$ cat src/rtl/tx_gearbox.sv
// -----------------------------------------------------------------------------
// tx_gearbox
// 64b/66b transmit gearbox: packs 66-bit blocks, delivered as two 32-bit halves
// with the sync header on the first half, into a continuous 32-bit word stream.
// Upstream is paused for one cycle in every 33 to drain the 32 residual bits.
// Revision: 1.0
// -----------------------------------------------------------------------------
`default_nettype none

module tx_gearbox #(
  parameter int DATA_WIDTH = 32,
  parameter int HDR_WIDTH  = 2
) (
  input  logic                  i_clk,
  input  logic                  i_reset_n,
  input  logic [DATA_WIDTH-1:0] i_data,
  input  logic [HDR_WIDTH-1:0]  i_hdr,
  input  logic                  i_hdr_valid,
  output logic                  o_data_ready,
  output logic [DATA_WIDTH-1:0] o_data,
  output logic                  o_data_valid,
  output logic                  o_align_err
);

  typedef enum logic [0:0] {
    IDLE = 1'b0,
    RUN  = 1'b1
  } state_t;

  localparam logic [5:0] SEQ_LAST = 6'd32;

  state_t      state_q;
  logic [5:0]  seq_q, seq_d;
  logic [5:0]  r_q, r_d;          // residual bit count held in buf_q
  logic [31:0] buf_q, buf_d;      // residual bits, stream order from bit 0
  logic [31:0] data_q, word_d;
  logic        valid_q;
  logic        align_err_q, align_err_d;
  logic [63:0] w_new;
  logic [63:0] w_comb;

  // Upstream may present a half every RUN cycle except the drain slot.
  assign o_data_ready = (state_q == RUN) && (seq_q != SEQ_LAST);

  // Append this cycle's bits above the residual and split off the low word.
  // Residual is at most 30 bits on header cycles, so 34 new bits fit in 64.
  always_comb begin
    seq_d       = seq_q;
    r_d         = r_q;
    buf_d       = buf_q;
    word_d      = '0;
    align_err_d = 1'b0;
    w_new       = '0;
    w_comb      = {32'b0, buf_q};
    if (state_q == RUN) begin
      seq_d = (seq_q == SEQ_LAST) ? 6'd0 : seq_q + 6'd1;
      if (seq_q == SEQ_LAST) begin
        word_d = buf_q;
        buf_d  = '0;
        r_d    = '0;
      end else begin
        if (!seq_q[0]) begin
          w_new = {30'b0, i_data, i_hdr};
        end else begin
          w_new = {32'b0, i_data};
        end
        w_comb      = {32'b0, buf_q} | (w_new << r_q);
        word_d      = w_comb[31:0];
        buf_d       = w_comb[63:32];
        r_d         = seq_q[0] ? r_q : r_q + 6'd2;
        // Internal phase wins; a disagreeing marker is only reported.
        align_err_d = (i_hdr_valid != !seq_q[0]);
      end
    end
  end

  // State machine, counters, residual buffer and registered outputs.
  always_ff @(posedge i_clk or negedge i_reset_n) begin
    if (!i_reset_n) begin
      state_q     <= IDLE;
      seq_q       <= '0;
      r_q         <= '0;
      buf_q       <= '0;
      data_q      <= '0;
      valid_q     <= 1'b0;
      align_err_q <= 1'b0;
    end else begin
      state_q     <= RUN;
      seq_q       <= seq_d;
      r_q         <= r_d;
      buf_q       <= buf_d;
      data_q      <= word_d;
      valid_q     <= (state_q == RUN);
      align_err_q <= align_err_d;
    end
  end

`ifndef SYNTHESIS
  // The drain slot must always find exactly one full word of residual.
  always_ff @(posedge i_clk) begin
    if (i_reset_n && state_q == RUN && seq_q == SEQ_LAST) begin
      assert (r_q == 6'd32);
    end
  end
`endif

  assign o_data       = data_q;
  assign o_data_valid = valid_q;
  assign o_align_err  = align_err_q;

endmodule

`default_nettype wire

$ cat config.mk
export PLATFORM = asap7
export DESIGN_NAME = tx_gearbox
export DESIGN_NICKNAME = d
export VERILOG_FILES = /design/src/rtl/tx_gearbox.sv
export SDC_FILE = /design/constraint.sdc
export NUM_CORES = 1
export LEC_CHECK = 0
export ABC_AREA = 1
export BUFFER_PORTS_ARGS = -buffer_cell BUFx4_ASAP7_75t_R
export CORE_MARGIN = 2
export CORE_UTILIZATION = 30
export CORNER = WC
export CTS_CLUSTER_SIZE = 24
export DETAILED_ROUTE_END_ITERATION = 7
export SLEW_MARGIN = 20
export SYNTH_ARGS = -nofsm -noshare
export SYNTH_HDL_FRONTEND = slang
export SYNTH_SLANG_ARGS = --single-unit
$ cat constraint.sdc
# times in ps, capacitances in fF
create_clock -name i_clk -period 640 [get_ports i_clk]
set_input_delay 128 -clock i_clk [delete_from_list [all_inputs] [get_ports i_clk]]
set_output_delay 128 -clock i_clk [all_outputs]
set_load 5 [all_outputs]
$ cat asap7_excerpts/config.mk
# Excerpt of asap7/config.mk
# A value set with ?= is a default, which the design's own settings replace.
export DONT_USE_CELLS          = *x1p*_ASAP7* *xp*_ASAP7*
export DONT_USE_CELLS          += SDF* ICG*
export PLACE_DENSITY ?= 0.60
export MIN_ROUTING_LAYER       ?= M2
export MIN_CLK_ROUTING_LAYER   ?= M4
export MAX_ROUTING_LAYER       ?= M7
$ cat asap7_excerpts/tech.lef
# Excerpt of asap7/lef/asap7_tech_1x_201209.lef
LAYER M1
  TYPE ROUTING ;
  DIRECTION VERTICAL ;
  PITCH 0.036 ;
  WIDTH 0.018 ;
END M1
LAYER M2
  TYPE ROUTING ;
  DIRECTION HORIZONTAL ;
  WIDTH 0.018 ;
  PITCH 0.045 0.036 ;
END M2
LAYER M3
  TYPE ROUTING ;
  DIRECTION VERTICAL ;
  PITCH 0.036 ;
  WIDTH 0.018 ;
END M3
LAYER M4
  TYPE ROUTING ;
  DIRECTION HORIZONTAL ;
  PITCH 0.048 ;
  WIDTH 0.024 ;
END M4
LAYER M5
  TYPE ROUTING ;
  DIRECTION VERTICAL ;
  PITCH 0.048 ;
  WIDTH 0.024 ;
END M5
LAYER M6
  TYPE ROUTING ;
  DIRECTION HORIZONTAL ;
  PITCH 0.064 ;
  WIDTH 0.032 ;
END M6
LAYER M7
  TYPE ROUTING ;
  DIRECTION VERTICAL ;
  PITCH 0.064 ;
  WIDTH 0.032 ;
  TYPE ROUTING ;
  DIRECTION VERTICAL ;
END M7
# Excerpt of asap7/lef/asap7sc7p5t_28_R_1x_220121a.lef
SITE asap7sc7p5t
  CLASS CORE ;
  SIZE 0.054 BY 0.270 ;
END asap7sc7p5t
$ cat asap7_excerpts/setRC.tcl
# Excerpt of asap7/setRC.tcl
# kohm/um and fF/um, for estimates until the routed wires are extracted.
set_layer_rc -layer M2 -resistance 4.62311E-02 -capacitance 1.84542E-01
set_layer_rc -layer M3 -resistance 3.63251E-02 -capacitance 1.53955E-01
set_layer_rc -layer M4 -resistance 2.03083E-02 -capacitance 1.89434E-01
set_layer_rc -layer M5 -resistance 1.93005E-02 -capacitance 1.71593E-01
set_layer_rc -layer M6 -resistance 1.18619E-02 -capacitance 1.76146E-01
set_layer_rc -layer M7 -resistance 1.25311E-02 -capacitance 1.47030E-01
set_wire_rc -signal -resistance 3.23151E-02 -capacitance 1.73323E-01
set_wire_rc -clock -resistance 5.13971E-02 -capacitance 1.44549E-01
$ cat asap7_excerpts/cells.lib
/* Excerpt of the cell library that the flow read, with its values unchanged. Cells: for some kinds
   of gate, the type with the most instances after synthesis of the first run. It also covers part
   of the worst setup path after layout of the first run. Some of that path's arcs have their delay
   table, in full. Units and nominal conditions, the same in each file, are given once. Everything
   else is left out. */
/* asap7/lib/NLDM/asap7sc7p5t_AO_RVT_SS_nldm_211120.lib.gz */
library (asap7sc7p5t_AO_RVT_SS_nldm_211120) {
  delay_model : table_lookup;
  capacitive_load_unit (1,ff);
  leakage_power_unit : "1pW";
  time_unit : "1ps";
  voltage_unit : "1V";
  nom_temperature : 100;
  nom_voltage : 0.63;
  operating_conditions (PVT_0P63V_100C) {
    process : 1;
    temperature : 100;
    voltage : 0.63;
  }
  cell (AOI21x1_ASAP7_75t_R) {
    area : 0.11664;
    leakage_power () {
      value : 1808.77;
    }
    pin (Y) {
      direction : output;
      function : "(!A1 * !B) + (!A2 * !B)";
    }
    pin (A1) {
      direction : input;
      capacitance : 1.02945;
    }
    pin (A2) {
      direction : input;
      capacitance : 0.885352;
    }
    pin (B) {
      direction : input;
      capacitance : 1.06635;
    }
  }
}
/* asap7/lib/NLDM/asap7sc7p5t_INVBUF_RVT_SS_nldm_220122.lib.gz */
library (asap7sc7p5t_INVBUF_RVT_SS_nldm_211120) {
  lu_table_template (delay_template_7x7_x1) {
    variable_1 : input_net_transition;
    variable_2 : total_output_net_capacitance;
  }
  cell (BUFx4_ASAP7_75t_R) {
    area : 0.10206;
    pin (Y) {
      direction : output;
      function : "A";
      timing () {
        related_pin : "A";
        timing_sense : positive_unate;
        timing_type : combinational;
        cell_fall (delay_template_7x7_x1) {
          index_1 ("5, 10, 20, 40, 80, 160, 320");
          index_2 ("2.88, 5.76, 11.52, 23.04, 46.08, 92.16, 184.32");
          values ( \
            "39.754, 45.3062, 54.242, 69.6961, 98.4042, 154.572, 266.457", \
            "41.3493, 46.899, 55.8737, 71.2988, 99.9874, 156.179, 268.107", \
            "44.8485, 50.4083, 59.4001, 74.8202, 103.532, 159.745, 271.653", \
            "52.3152, 57.8161, 66.8055, 82.2616, 110.973, 167.198, 279.097", \
            "66.2139, 71.813, 80.8017, 96.1431, 124.639, 180.904, 293.059", \
            "86.3026, 92.5362, 102.195, 118.1, 146.905, 202.523, 314.259", \
            "112.779, 119.771, 130.383, 147.168, 176.588, 232.386, 343.491" \
          );
        }
      }
    }
    pin (A) {
      direction : input;
      capacitance : 0.511385;
    }
  }
  cell (INVx1_ASAP7_75t_R) {
    area : 0.04374;
    leakage_power () {
      value : 707.158;
    }
    pin (Y) {
      direction : output;
      function : "!A";
      timing () {
        related_pin : "A";
        timing_sense : negative_unate;
        timing_type : combinational;
        cell_fall (delay_template_7x7_x1) {
          index_1 ("5, 10, 20, 40, 80, 160, 320");
          index_2 ("0.72, 1.44, 2.88, 5.76, 11.52, 23.04, 46.08");
          values ( \
            "8.10077, 11.6397, 18.61, 32.5206, 60.4052, 116.053, 227.272", \
            "10.0385, 13.475, 20.5114, 34.4091, 62.2385, 117.783, 229.035", \
            "13.3213, 17.2632, 24.2587, 38.2193, 66.037, 121.527, 232.688", \
            "17.9629, 23.5335, 31.9242, 45.8725, 73.6283, 129.002, 240.03", \
            "24.2246, 32.2549, 44.0278, 61.344, 89.3587, 144.255, 254.776", \
            "32.7812, 43.8698, 60.0924, 84.6722, 119.795, 176.055, 286.655", \
            "43.8774, 59.4999, 82.2933, 116.631, 166.354, 236.966, 349.355" \
          );
        }
      }
    }
    pin (A) {
      direction : input;
      capacitance : 0.578766;
    }
  }
}
/* asap7/lib/NLDM/asap7sc7p5t_OA_RVT_SS_nldm_211120.lib.gz */
library (asap7sc7p5t_OA_RVT_SS_nldm_211120) {
  cell (OAI21x1_ASAP7_75t_R) {
    area : 0.11664;
    leakage_power () {
      value : 1909.21;
    }
    pin (Y) {
      direction : output;
      function : "(!A1 * !A2) + (!B)";
    }
    pin (A1) {
      direction : input;
      capacitance : 1.02824;
    }
    pin (A2) {
      direction : input;
      capacitance : 0.874367;
    }
    pin (B) {
      direction : input;
      capacitance : 1.16756;
    }
  }
}
/* asap7/lib/NLDM/asap7sc7p5t_SEQ_RVT_SS_nldm_220123.lib */
library (asap7sc7p5t_SEQ_RVT_SS_nldm_220123) {
  lu_table_template (delay_template_7x7) {
    variable_1 : input_net_transition;
    variable_2 : total_output_net_capacitance;
  }
  cell (DFFASRHQNx1_ASAP7_75t_R) {
    area : 0.37908;
    leakage_power () {
      value : 4004.39;
    }
    pin (QN) {
      direction : output;
      function : "IQN";
      timing () {
        related_pin : "CLK";
        timing_sense : non_unate;
        timing_type : rising_edge;
        cell_rise (delay_template_7x7) {
          index_1 ("5, 10, 20, 40, 80, 160, 320");
          index_2 ("0.72, 1.44, 2.88, 5.76, 11.52, 23.04, 46.08");
          values ( \
            "75.4111, 83.5419, 97.0244, 119.339, 158.132, 232.379, 380.235", \
            "77.2531, 85.3986, 98.8772, 121.191, 159.987, 234.236, 382.081", \
            "80.9714, 89.1247, 102.605, 124.919, 163.711, 237.961, 385.814", \
            "87.9139, 96.0466, 109.524, 131.846, 170.7, 245.036, 392.446", \
            "98.813, 106.946, 120.426, 142.748, 181.592, 255.913, 403.476", \
            "114.235, 122.371, 135.837, 158.144, 196.988, 271.286, 418.959", \
            "135.732, 143.872, 157.338, 179.663, 218.5, 292.651, 440.443" \
          );
        }
      }
    }
    pin (CLK) {
      direction : input;
      capacitance : 0.433982;
    }
    pin (D) {
      direction : input;
      capacitance : 0.527811;
    }
    pin (RESETN) {
      direction : input;
      capacitance : 0.704025;
    }
    pin (SETN) {
      direction : input;
      capacitance : 1.02641;
    }
    ff (IQN,IQNN) {
      clear : "!SETN";
      clocked_on : "CLK";
      next_state : "!D";
      preset : "!RESETN";
    }
  }
}
/* asap7/lib/NLDM/asap7sc7p5t_SIMPLE_RVT_SS_nldm_211120.lib.gz */
library (asap7sc7p5t_SIMPLE_RVT_SS_nldm_211120) {
  cell (NAND2x1_ASAP7_75t_R) {
    area : 0.08748;
    leakage_power () {
      value : 1019.9;
    }
    pin (Y) {
      direction : output;
      function : "(!A) + (!B)";
    }
    pin (A) {
      direction : input;
      capacitance : 0.924899;
    }
    pin (B) {
      direction : input;
      capacitance : 0.924444;
    }
  }
}
# --- Cells and area after synthesis of the first run, for the excerpt's cell types ---
synth_cell_usage:
  columns: ["cell_type", "n", "total_area_um2"]
  rows:
  - ["AOI21x1", 179, 20.879]
  - ["OAI21x1", 139, 16.213]
  - ["NAND2x1", 119, 10.410]
  - ["DFFASRHQNx1", 78, 29.568]
  - ["INVx1", 60, 2.624]
  - ["BUFx4", 3, 0.306]
  - ["types not in the excerpt (25)", 219, 20.106]
  - ["all cells", 797, 100.106]

# --- Slew, load and delay along the final worst setup path of the first run ---
# With extracted wires. A load is pins plus wire; the timer also models wire resistance, so a delay can differ from the table's value at that load.
layout_launch:
  path_type: "flip-flop to output port"
  launch_clock_arrival_ps: 98.9
layout_arcs:
  columns: ["cell_type", "pins", "edge_in_out", "input_wire_delay_ps", "input_transition_ps", "fanout", "load_cap_fF", "cell_delay_ps"]
  rows:
  - ["DFFASRHQNx1", "CLK -> QN", "rise -> rise", 0.0, 40.8, 4, 2.98, 110.3]
  - ["INVx1", "A -> Y", "rise -> fall", 0.4, 64.1, 1, 0.52, 19.7]
  - ["OR5x1", "E -> Y", "fall -> fall", 0.0, 20.2, 4, 5.03, 104.9]
  - ["NAND2x2", "B -> Y", "fall -> rise", 1.1, 73.7, 2, 1.78, 31.7]
  - ["INVx2", "A -> Y", "rise -> fall", 0.1, 36.2, 11, 14.23, 48.9]
  - ["BUFx4", "A -> Y", "fall -> fall", 2.3, 81.4, 1, 5.48, 71.2]
layout_capture:
  arrival_ps: 490.5
  required_ps: 512.0
  path_slack_ps: 21.5

==> reports/qor.yml, run 1 <==
sta:
  fin_setup_tns_ps: 0
  hold_viol: 0
  final.period_utilization_pct: 96.6
  fin_crit_ps: 618
  clock_skew_ps: 9.28
  worst-slew-pin-transition_ps: 230
  slew_headroom_pct: 28.2
  maxSlewViolCount: 0
  setup_viol: 0
  grt_setup_unrepaired: "false"
  fmaxAchievable_ghz: 1.62
layout:
  fillers: 1672
  syn_to_final_growth_pct: 14.5
  nNetsFinal: 959
  antennaDiodeCount: 0
  mostFrequentLayoutCell: "AOI21x1"
  multi_input_area_um2: 62.5
  register_area_um2: 29.6
  final_cell_mix: "AOI21x1 (179), OAI21x1 (139), NAND2x1 (119), BUFx4 (80), TIEHIx1 (79)"
  drive_gt1_share_pct: 19.5
die:
  rows: 67
  design.core.area_um2: 329
  fp.dieW_um: 22.3
  die_area_um2: 496
  io_pins: 72
  start_util_pct: 30.4
  fp.dieH_um: 22.3
clocking:
  clkTransAtPathRegs_ps: 41
  root_buffer: "BUFx4"
  cts_sinks: 78
  insertion_delay_ps: 99
  ctsResizeCount: 0
  cts_made_buffers: 9
  clockBufferDepth: 2
  htree_levels: 3
  cts_tree: "built"
setup_path:
  path_max_fanout: 11
  r2r_cells: 9
  endpoint_kind: "output port"
  path_class: "register to output port"
  start_kind: "register"
  worstReg2RegStart: "seq_q[0]$_DFFE_PN0P_"
  worstReg2RegEnd: "o_data[11]$_DFF_PN0_"
  cp.required_ps: 512
  rrSetupSlack_ps: 77
  cp.arrival_ps: 490
yosys:
  synthFlopType: "DFFASRHQNx1"
  synth_top_area_share_pct: 29.5
  ys_warn_count: 1
  syn_area_um2: 100
  synth_seq_area_share_pct: 29.5
  synth-seq-cells: 78
  netlist_instances: 797
  synth.area.top_cells: "DFFASRHQNx1 (30%), AOI21x1 (21%), OAI21x1 (16%), NAND2x1 (10%), NOR2x1 (4.0%)"
  syn-mean-instance-area_um2: 0.126
  synth_area_leader_cell: "DFFASRHQNx1"
  synth-async-reset-ratio_pct: 100
  synth_cell_type_count: 31
route:
  wl_per_cell_um: 2.40
  drtIter0Drc: 141
  avgViaCountPerCell: 7.05
  ant_nets: 0
  drc: 0
  drt_first_pass_iters: 5
  dr_total_vias: 7484
  wl_um: 2550
placed_design:
  gp_congestion: 0.575
  port_buffers: 71
  hpwl_um: 2010
global_routing:
  gr-total-overflow: 0
  grtUsagem2_pct: 15.4
  track_usage_pct: 6.20
  use_m4_pct: 2.37
  grt_max_degree: 62
  grt_pass1_vias: 6647
  grt_pass1_wl_um: 3910
  grt_util_m3_pct: 11.1
  grt.busiest_layer: "M2"
outcome:
  status: "complete, no violations"
flow_run:
  drv_cap: 0
power_and_ir_drop:
  total_power_mw: 0.915
  power_leakage_nw: 1170
  power_density_nw_per_um2: 7980
  peakVddDrop_uv: 2400
hold_path:
  hold_path.class: "input pin to asynchronous set/reset pin"
## per-layer routing
metal	wire (um)	vias to the layer above	part of all wire, %
M3	1150	385	45
M7	0	-	0
M1	-	2839	-
M6	0	0	0
M5	60	2	2.4
M4	268	52	11
M2	1070	4206	42
## cell type report
class                      count  share of cell area (%)
multi-input combinational    594                    54.5
sequential                    78                    25.8
timing repair buffer          97                    9.11
tap                          134                    3.41
tie                           79                    3.01
inverter                      63                    2.57
clock buffer                  10                   0.979
clock inverter                 6                   0.636
## timing repair
action | 4_1_cts | 5_1_grt
hold buffers | 0 | 0
endpoints found under the setup margin | 1 | 1
setup buffers | 1 | 1
## power by group
| part | internal [mW] | total (mW) | switching (mW) | leakage, nW |
|---|---|---|---|---|
| sequential | 0.153 | 0.175 | 0.0218 | 162 |
| combinational | 0.233 | 0.668 | 0.435 | 981 |
| clock | 0.0288 | 0.0717 | 0.0429 | 27.4 |
## Yosys cell counts (2+ instances only)
library cell,number
NOR3x1,3
BUFx5,4
NAND2x1,119
AO21x1,19
AND2x2,19
BUFx3,13
AOI21x1,179
BUFx4,3
INVx1,60
BUFx6f,3
OR2x2,16
INVx2,2
OA21x2,18
OAI21x1,139
AO32x1,3
NOR2x1,46
BUFx2,36
BUFx4f,2
DFFASRHQNx1,78
XOR2x2,4
OR3x1,11
AND3x1,11
## worst max-delay path by stage
stage	startpoint	to	slack [ps]	depth (start not counted)
3_5_place_dp	seq_q[0]$_DFFE_PN0P_	o_data[28]$_DFF_PN0_	75	9
2_1_floorplan	seq_q[0]$_DFFE_PN0P_	o_data_ready	176	6
6_report	seq_q[4]$_DFFE_PN0P_	o_data_ready	22	5
4_1_cts	seq_q[4]$_DFFE_PN0P_	o_data_ready	10	5
5_1_grt	seq_q[4]$_DFFE_PN0P_	o_data_ready	0.6	5
3_3_place_gp	seq_q[0]$_DFFE_PN0P_	o_data[5]$_DFF_PN0_	79	8
## cell families after synthesis
family                    after synthesis  share of synthesized area [%]
xor gates and xnor gates                5                          0.801
buffers and inverters                 124                           8.03
other                                   1                         0.0437
AOI/OAI and AO/OA                     361                           41.3
DFF                                    78                           29.5
and+or+nand+nor                       228                           20.3
## through the flow
stage / utilization, % / cell area (um2) / worst slack, ps / instances / hold WS [ps]
2_1_floorplan: - / 104 / 176 / 875 / 80.5
3_3_place_gp: 33.8 / 111 / 78.7 / 1037 / 82.5
3_5_place_dp: 33.9 / 111 / 75.4 / 1039 / 83.9
4_1_cts: 34.4 / 113 / 10.5 / 1056 / 72.6
5_1_grt: 34.8 / 115 / 0.561 / 1061 / 12.7
6_report: 34.8 / 115 / 21.5 / 1061 / 21.4
## flip-flops by register name, indices dropped and copies added (netlist names)
signal / flops
buf_q: 32
o_data: 32
seq_q: 6
r_q: 5
o_align_err: 1
o_data_valid: 1
state_q: 1
## critical path: stages (launching register included)
cell and delay (ps):
DFFASRHQNx1 110, INVx1 20, OR5x1 105, NAND2x2 32, INVx2 49, BUFx4 71
Power figures use the tool's default switching activity.
==> run 2: changes to the inputs <==
Settings changed: ABC_AREA 1 to not set.
==> reports/qor.yml, run 2 <==
global_routing:
  grt.busiest_layer: "M2"
  grt_util_m3_pct: 12.1  # +1.0 points
  grt_pass1_wl_um: 4010  # +2.6%
  gr-total-overflow: 0  # unchanged
  grt_pass1_vias: 6589  # -0.87%
  track_usage_pct: 6.69  # +0.49 points
  use_m4_pct: 2.46  # +0.092 points
  grt_max_degree: 62  # unchanged
  grtUsagem2_pct: 16.8  # +1.4 points
clocking:
  insertion_delay_ps: 95  # -4 ps
  clkTransAtPathRegs_ps: 37  # -3 ps
  cts-hold-fix-buffers: 0  # unchanged
  cts_setup_buffers: 0  # -1
  cts_made_buffers: 9  # unchanged
  htree_levels: 3  # unchanged
  root_buffer: "BUFx4"
  ctsResizeCount: 0  # unchanged
  cts_tree: "built"
  cts_sinks: 78  # unchanged
  clockBufferDepth: 2  # unchanged
flow_run:
  drv_cap: 0  # unchanged
yosys:
  synth_top_area_share_pct: 30.9  # +1.3 points
  synth_cell_type_count: 41  # +32%
  yosysMostFrequentCell: "INVx1"
  synth.area.top_cells: "DFFASRHQNx1 (31%), AO22x1 (5.9%), AND2x2 (5.8%), AOI21x1 (5.4%), AO21x1 (4.7%)"
  syn-mean-instance-area_um2: 0.127  # +1.4%
  ys_warn_count: 1  # unchanged
  synth_seq_area_share_pct: 30.9  # +1.3 points
  syn_area_um2: 95.8  # -4.3%
  synth_area_leader_cell: "DFFASRHQNx1"
  synth-seq-cells: 78  # unchanged
  netlist_instances: 752  # -5.6%
  synthFlopType: "DFFASRHQNx1"
  synthTopCellsByCount: "INVx1 (91), DFFASRHQNx1 (78), AND2x2 (63)"
  synth-async-reset-ratio_pct: 100  # unchanged
die:
  rows: 65  # -3.0%
  die_area_um2: 478  # -3.5%
  design.core.area_um2: 312  # -5.3%
  fp.dieH_um: 21.9  # -1.8%
  io_pins: 72  # unchanged
  fp.dieW_um: 21.9  # -1.8%
  start_util_pct: 30.7  # +0.32 points
route:
  wl_um: 2760  # +8.3%
  wl_per_cell_um: 2.79  # +16%
  avgViaCountPerCell: 8.05  # +14%
  drc: 0  # unchanged
  drt_first_pass_iters: 4  # -1
  drtIter0Drc: 265  # +88%
  dr_total_vias: 7966  # +6.4%
  ant_nets: 0  # unchanged
outcome:
  status: "complete, no violations"
layout:
  syn_to_final_growth_pct: 12.0
  nNetsFinal: 893  # -6.9%
  mostFrequentLayoutCell: "INVx1"
  final_cell_mix: "INVx1 (90), BUFx4 (80), TIEHIx1 (79), DFFASRHQNx1 (78), AND2x2 (63)"
  fillers: 1529  # -8.6%
  drive_gt1_share_pct: 32.1  # +13 points
  antennaDiodeCount: 0  # unchanged
sta:
  final.period_utilization_pct: 95.2  # -1.5 points
  hold_ws_ps: 64.7  # +43.3 ps
  clock_skew_ps: 7.24  # -2.05 ps
  fmaxAchievable_ghz: 1.64  # +1.5%
  grt_setup_unrepaired: "false"
  slew_headroom_pct: 41.8  # +14 points
  maxSlewViolCount: 0  # unchanged
  hold_viol: 0  # unchanged
  fin_crit_ps: 609  # -9.35 ps
  fin_setup_tns_ps: 0  # unchanged
  setup_viol: 0  # unchanged
  worst-slew-pin-transition_ps: 186  # -43.3 ps
setup_path:
  path_class: "register to register"
  path_max_fanout: 17  # +6
  worstReg2RegStart: "seq_q[0]$_DFFE_PN0P_"
  cp.arrival_ps: 674  # +183 ps
  endpoint_kind: "register"
  rrSetupSlack_ps: 31  # -46 ps
  cp_slowest_cell: "DFFASRHQNx1"
  cp.required_ps: 705  # +193 ps
  r2r_cells: 7  # -2
  crit_chain: "INVx4 -> OR5x1 -> BUFx2 -> AND3x1 -> INVx1 -> NOR2x1 -> AO221x1"
  start_kind: "register"
  worstReg2RegEnd: "buf_q[17]$_DFFE_PN0P_"
  critPathMaxStageDelay_ps: 119  # +9 ps
placed_design:
  hpwl_um: 2130  # +5.8%
  gp_congestion: 0.615  # +6.8%
  port_buffers: 71  # unchanged
power_and_ir_drop:
  power_leakage_nw: 1010  # -13%
  p_sw_mw: 0.406  # -19%
  clkPwrFrac_pct: 8.8  # +1.0 points
  p_int_mw: 0.467  # +13%
  power_density_nw_per_um2: 8140  # +2.0%
  peakVddDrop_uv: 2120  # -12%
  p_sw_share_pct: 46.4  # -8.2 points
  seq_power_share_pct: 22.4  # +3.3 points
  comb_power_share_pct: 68.9  # -4.1 points
hold_path:
  hold_path.class: "input pin to asynchronous set/reset pin"
==> run 2: cell count changes after synthesis, sizes merged, moves of 31 or more <==
cell,previous run,this run
AND2,19,63
AO21,19,53
AO22,1,43
AOI21,179,44
INV,63,94
NAND2,120,47
OAI21,139,16
==> run 2: critical path: cells and delay by family, from the launching register on <==
family | cells | cell delay, ps
buffers and inverters | 3 | 213
AOI/OAI and AO/OA | 1 | 36
and+or+nand+nor | 3 | 205
DFF | 1 | 119
==> run 2: worst max-delay path by stage <==
stage / start / end / cells past startpoint / slack, ps
5_1_grt: seq_q[0]$_DFFE_PN0P_ / o_data_ready / 5 / 11
4_1_cts: seq_q[0]$_DFFE_PN0P_ / o_data_ready / 5 / 11
3_5_place_dp: seq_q[0]$_DFFE_PN0P_ / buf_q[17]$_DFFE_PN0P_ / 7 / 56
3_3_place_gp: seq_q[0]$_DFFE_PN0P_ / buf_q[17]$_DFFE_PN0P_ / 7 / 64
6_report: seq_q[0]$_DFFE_PN0P_ / buf_q[17]$_DFFE_PN0P_ / 7 / 31
2_1_floorplan: r_q[3]$_DFFE_PN0P_ / o_data[30]$_DFF_PN0_ / 9 / 145
==> run 2: stage by stage <==
stage                     cell area [um2]  setup slack, ps  utilization, %  instances  power (mW)
after global placement                105             64.0            33.8        975       0.792
after global routing                  107             11.3            34.4        990       0.902
final                                 107             30.9            34.4        990       0.874
after CTS                             107             11.5            34.4        990       0.869
after floorplan                      99.2              145               -        830       0.698
after detailed placement              105             55.9            33.8        975       0.793
==> run 2: cell families after synthesis <==
family,after synthesis,synth area share (%)
AO/OA/AOI/OAI,312,39.7
buffers and inverters,170,11.2
XOR/XNOR,4,0.670
other,1,0.0457
flip-flops,78,30.9
AND/OR/NAND/NOR,187,17.4
==> run 2: final cells by class <==
class / instances / area [um2] / share of cell area (%)
well taps: 130 / 3.79 / 3.53
clock inverters: 2 / 0.160 / 0.149
tie cells: 79 / 3.46 / 3.22
inverters: 94 / 4.20 / 3.91
clock buffers: 13 / 1.65 / 1.54
multi-input cells: 503 / 55.5 / 51.7
repair buffers: 91 / 9.03 / 8.41
flip-flops and latches: 78 / 29.6 / 27.6
==> run 2: power groups by stage <==
stage	Combinational (mW)	Sequential (mW)	Clock, mW
finish	0.602	0.195	0.0766
global route	0.622	0.198	0.0819
CTS	0.595	0.196	0.0784
detailed placement	0.594	0.199	0
global placement	0.594	0.198	0
floorplan	0.502	0.196	0
==> run 2: layer usage <==
metal / wire length, um / part of all wire [%] / up-vias
M3: 1220 / 44 / 673
M5: 57 / 2.1 / 2
M7: 0 / 0 / -
M2: 1110 / 40 / 4396
M6: 5 / 0.18 / 0
M1: - / - / 2831
M4: 361 / 13 / 64
==> run 3: changes to the inputs <==
Settings changed: REMOVE_ABC_BUFFERS set to 1, TNS_END_PERCENT set to 10.
==> reports/qor.yml, run 3 (same netlist as run 2, synthesis figures left out) <==
outcome:
  status: "complete, no violations"
setup_path:
  endpoint: "o_data_ready"
  cp-startpoint: "seq_q[0]$_DFFE_PN0P_"
  cp.arrival_ps: 488  # -186 ps
  crit_chain: "INVx4 -> OR5x1 -> NAND2x1 -> INVx2 -> BUFx4"
  critPathMaxStageDelay_ps: 113  # -6 ps
  path_max_fanout: 12  # -5
  cp_slowest_cell: "DFFASRHQNx1"
  rrSetupSlack_ps: 64  # +33 ps
  r2r_cells: 8  # +1
  cp.required_ps: 512  # -193 ps
  start_kind: "register"
  worstReg2RegStart: "seq_q[0]$_DFFE_PN0P_"
  path_class: "register to output port"
  endpoint_kind: "output port"
  worstReg2RegEnd: "o_data[27]$_DFF_PN0_"
die:
  die_area_um2: 478  # unchanged
  fp.dieW_um: 21.9  # unchanged
  design.core.area_um2: 312  # unchanged
  fp.dieH_um: 21.9  # unchanged
  rows: 65  # unchanged
  io_pins: 72  # unchanged
  start_util_pct: 30.7  # unchanged
layout:
  syn_to_final_growth_pct: 11.7
  final_cell_mix: "INVx1 (90), BUFx4 (80), TIEHIx1 (79), DFFASRHQNx1 (78), AND2x2 (63)"
  register_area_um2: 29.6  # unchanged
  drive_gt1_share_pct: 32.1  # -0.037 points
  multi_input_area_um2: 55.4  # -0.11%
  nNetsFinal: 893  # unchanged
  antennaDiodeCount: 0  # unchanged
  final_cell_area_um2: 107  # -0.27%
  mostFrequentLayoutCell: "INVx1"
  fillers: 1553  # +1.6%
  final_cells: 991  # +0.10%
sta:
  slew_headroom_pct: 30.6  # -11 points
  hold_viol: 0  # unchanged
  setup_viol: 0  # unchanged
  fmaxAchievable_ghz: 1.62  # -1.1%
  grt_setup_unrepaired: "false"
  worst-slew-pin-transition_ps: 222  # +35.7 ps
  final.period_utilization_pct: 96.2  # +1.0 points
  maxSlewViolCount: 0  # unchanged
  clock_skew_ps: 9.72  # +2.49 ps
  fin_crit_ps: 616  # +6.55 ps
clocking:
  clockBufferDepth: 2  # unchanged
  cts_setup_buffers: 0  # unchanged
  ctsResizeCount: 0  # unchanged
  cts-hold-fix-buffers: 0  # unchanged
  htree_levels: 3  # unchanged
  cts_tree: "built"
  cts_sinks: 78  # unchanged
  root_buffer: "BUFx4"
  cts_made_buffers: 9  # unchanged
  clkTransAtPathRegs_ps: 40  # +2 ps
  insertion_delay_ps: 98  # +3 ps
route:
  drt_first_pass_iters: 4  # unchanged
  drtIter0Drc: 236  # -11%
  avgViaCountPerCell: 7.86  # -2.3%
  wl_per_cell_um: 2.72  # -2.5%
  dr_total_vias: 7789  # -2.2%
  ant_nets: 0  # unchanged
  wl_um: 2690  # -2.4%
  drc: 0  # unchanged
power_and_ir_drop:
  p_sw_share_pct: 46.7  # +0.34 points
  p_int_mw: 0.459  # -1.9%
  p_sw_mw: 0.403  # -0.57%
  clkPwrFrac_pct: 8.4  # -0.4 points
  peakVddDrop_uv: 1970  # -7.3%
  comb_power_share_pct: 68.9  # about the same
  power_leakage_nw: 1010  # -0.55%
  seq_power_share_pct: 22.7  # +0.3 points
  power_density_nw_per_um2: 8060  # -1.0%
global_routing:
  grt_pass1_wl_um: 4000  # -0.27%
  gr-total-overflow: 0  # unchanged
  grt_max_degree: 57  # -8.1%
  track_usage_pct: 6.63  # -0.059 points
  grt_pass1_vias: 6622  # +0.50%
placed_design:
  gp_congestion: 0.593  # -3.5%
  placed_cell_area_um2: 105  # about the same
  dpl.cell_count: 975  # unchanged
  hpwl_um: 2070  # -2.9%
  port_buffers: 71  # unchanged
flow_run:
  drv_cap: 0  # unchanged
hold_path:
  hold_path.class: "input pin to asynchronous set/reset pin"
run 3: changes by cell type in the layout (fill, tap and decap cells not counted), sizes merged:
cell / delta
BUF: -1
INV: +2
run 3: worst min path at each step:
stage | from | end | slack, ps | cells after the start
final | i_reset_n | buf_q[28]$_DFFE_PN0P_ | 57 | 1
after detailed placement | buf_q[28]$_DFFE_PN0P_ | o_data[28]$_DFF_PN0_ | 83 | 1
after floorplan | buf_q[12]$_DFFE_PN0P_ | buf_q[12]$_DFFE_PN0P_ | 78 | 1
after global routing | i_reset_n | o_data[28]$_DFF_PN0_ | 62 | 1
after global placement | buf_q[28]$_DFFE_PN0P_ | o_data[28]$_DFF_PN0_ | 82 | 1
after CTS | i_reset_n | r_q[1]$_DFFE_PN0P_ | 62 | 1
run 3: per-layer routing:
| metal | routed length, um | up-vias | global-route usage [%] |
|---|---|---|---|
| M1 | - | 2832 | - |
| M2 | 1070 | 4371 | 16.5 |
| M3 | 1260 | 540 | 12.4 |
| M4 | 300 | 46 | 1.91 |
| M5 | 59 | 0 | 1.48 |
| M6 | 0 | 0 | 0 |
| M7 | 0 | - | 0 |
run 3: power by group through the flow:
stage	clock network [mW]	registers [mW]	logic [mW]
2_1_floorplan	0	0.227	0.437
3_3_place_gp	0	0.199	0.587
3_5_place_dp	0	0.200	0.588
4_1_cts	0.0730	0.197	0.589
5_1_grt	0.0767	0.199	0.617
6_report	0.0727	0.196	0.594
run 3: layout make-up:
type	instances	area share (%)
multi-input combinational	503	51.8
inverter	94	3.92
sequential	78	27.6
timing repair buffer	91	8.38
clock inverter	4	0.341
tap	130	3.54
clock buffer	12	1.19
tie	79	3.23
run 3: worst max-delay path: cells and delay by family (launching register included):
kind,cells,cell delay [ps]
and+or+nand+nor,2,133
DFF,1,113
buffers and inverters,3,142
run 3: per-stage QoR:
stage / setup WS [ps] / hold WS [ps] / utilization [%] / setup TNS, ps / total power [mW]
6_report: 24.3 / 56.7 / 34.3 / 0 / 0.863
2_1_floorplan: -314 / 78.4 / - / -15072 / 0.664
5_1_grt: 4.96 / 62.5 / 34.3 / 0 / 0.893
3_3_place_gp: 83.8 / 82.2 / 33.8 / 0 / 0.786
4_1_cts: 18.8 / 62.0 / 34.3 / 0 / 0.859
3_5_place_dp: 79.9 / 83.1 / 33.8 / 0 / 0.788
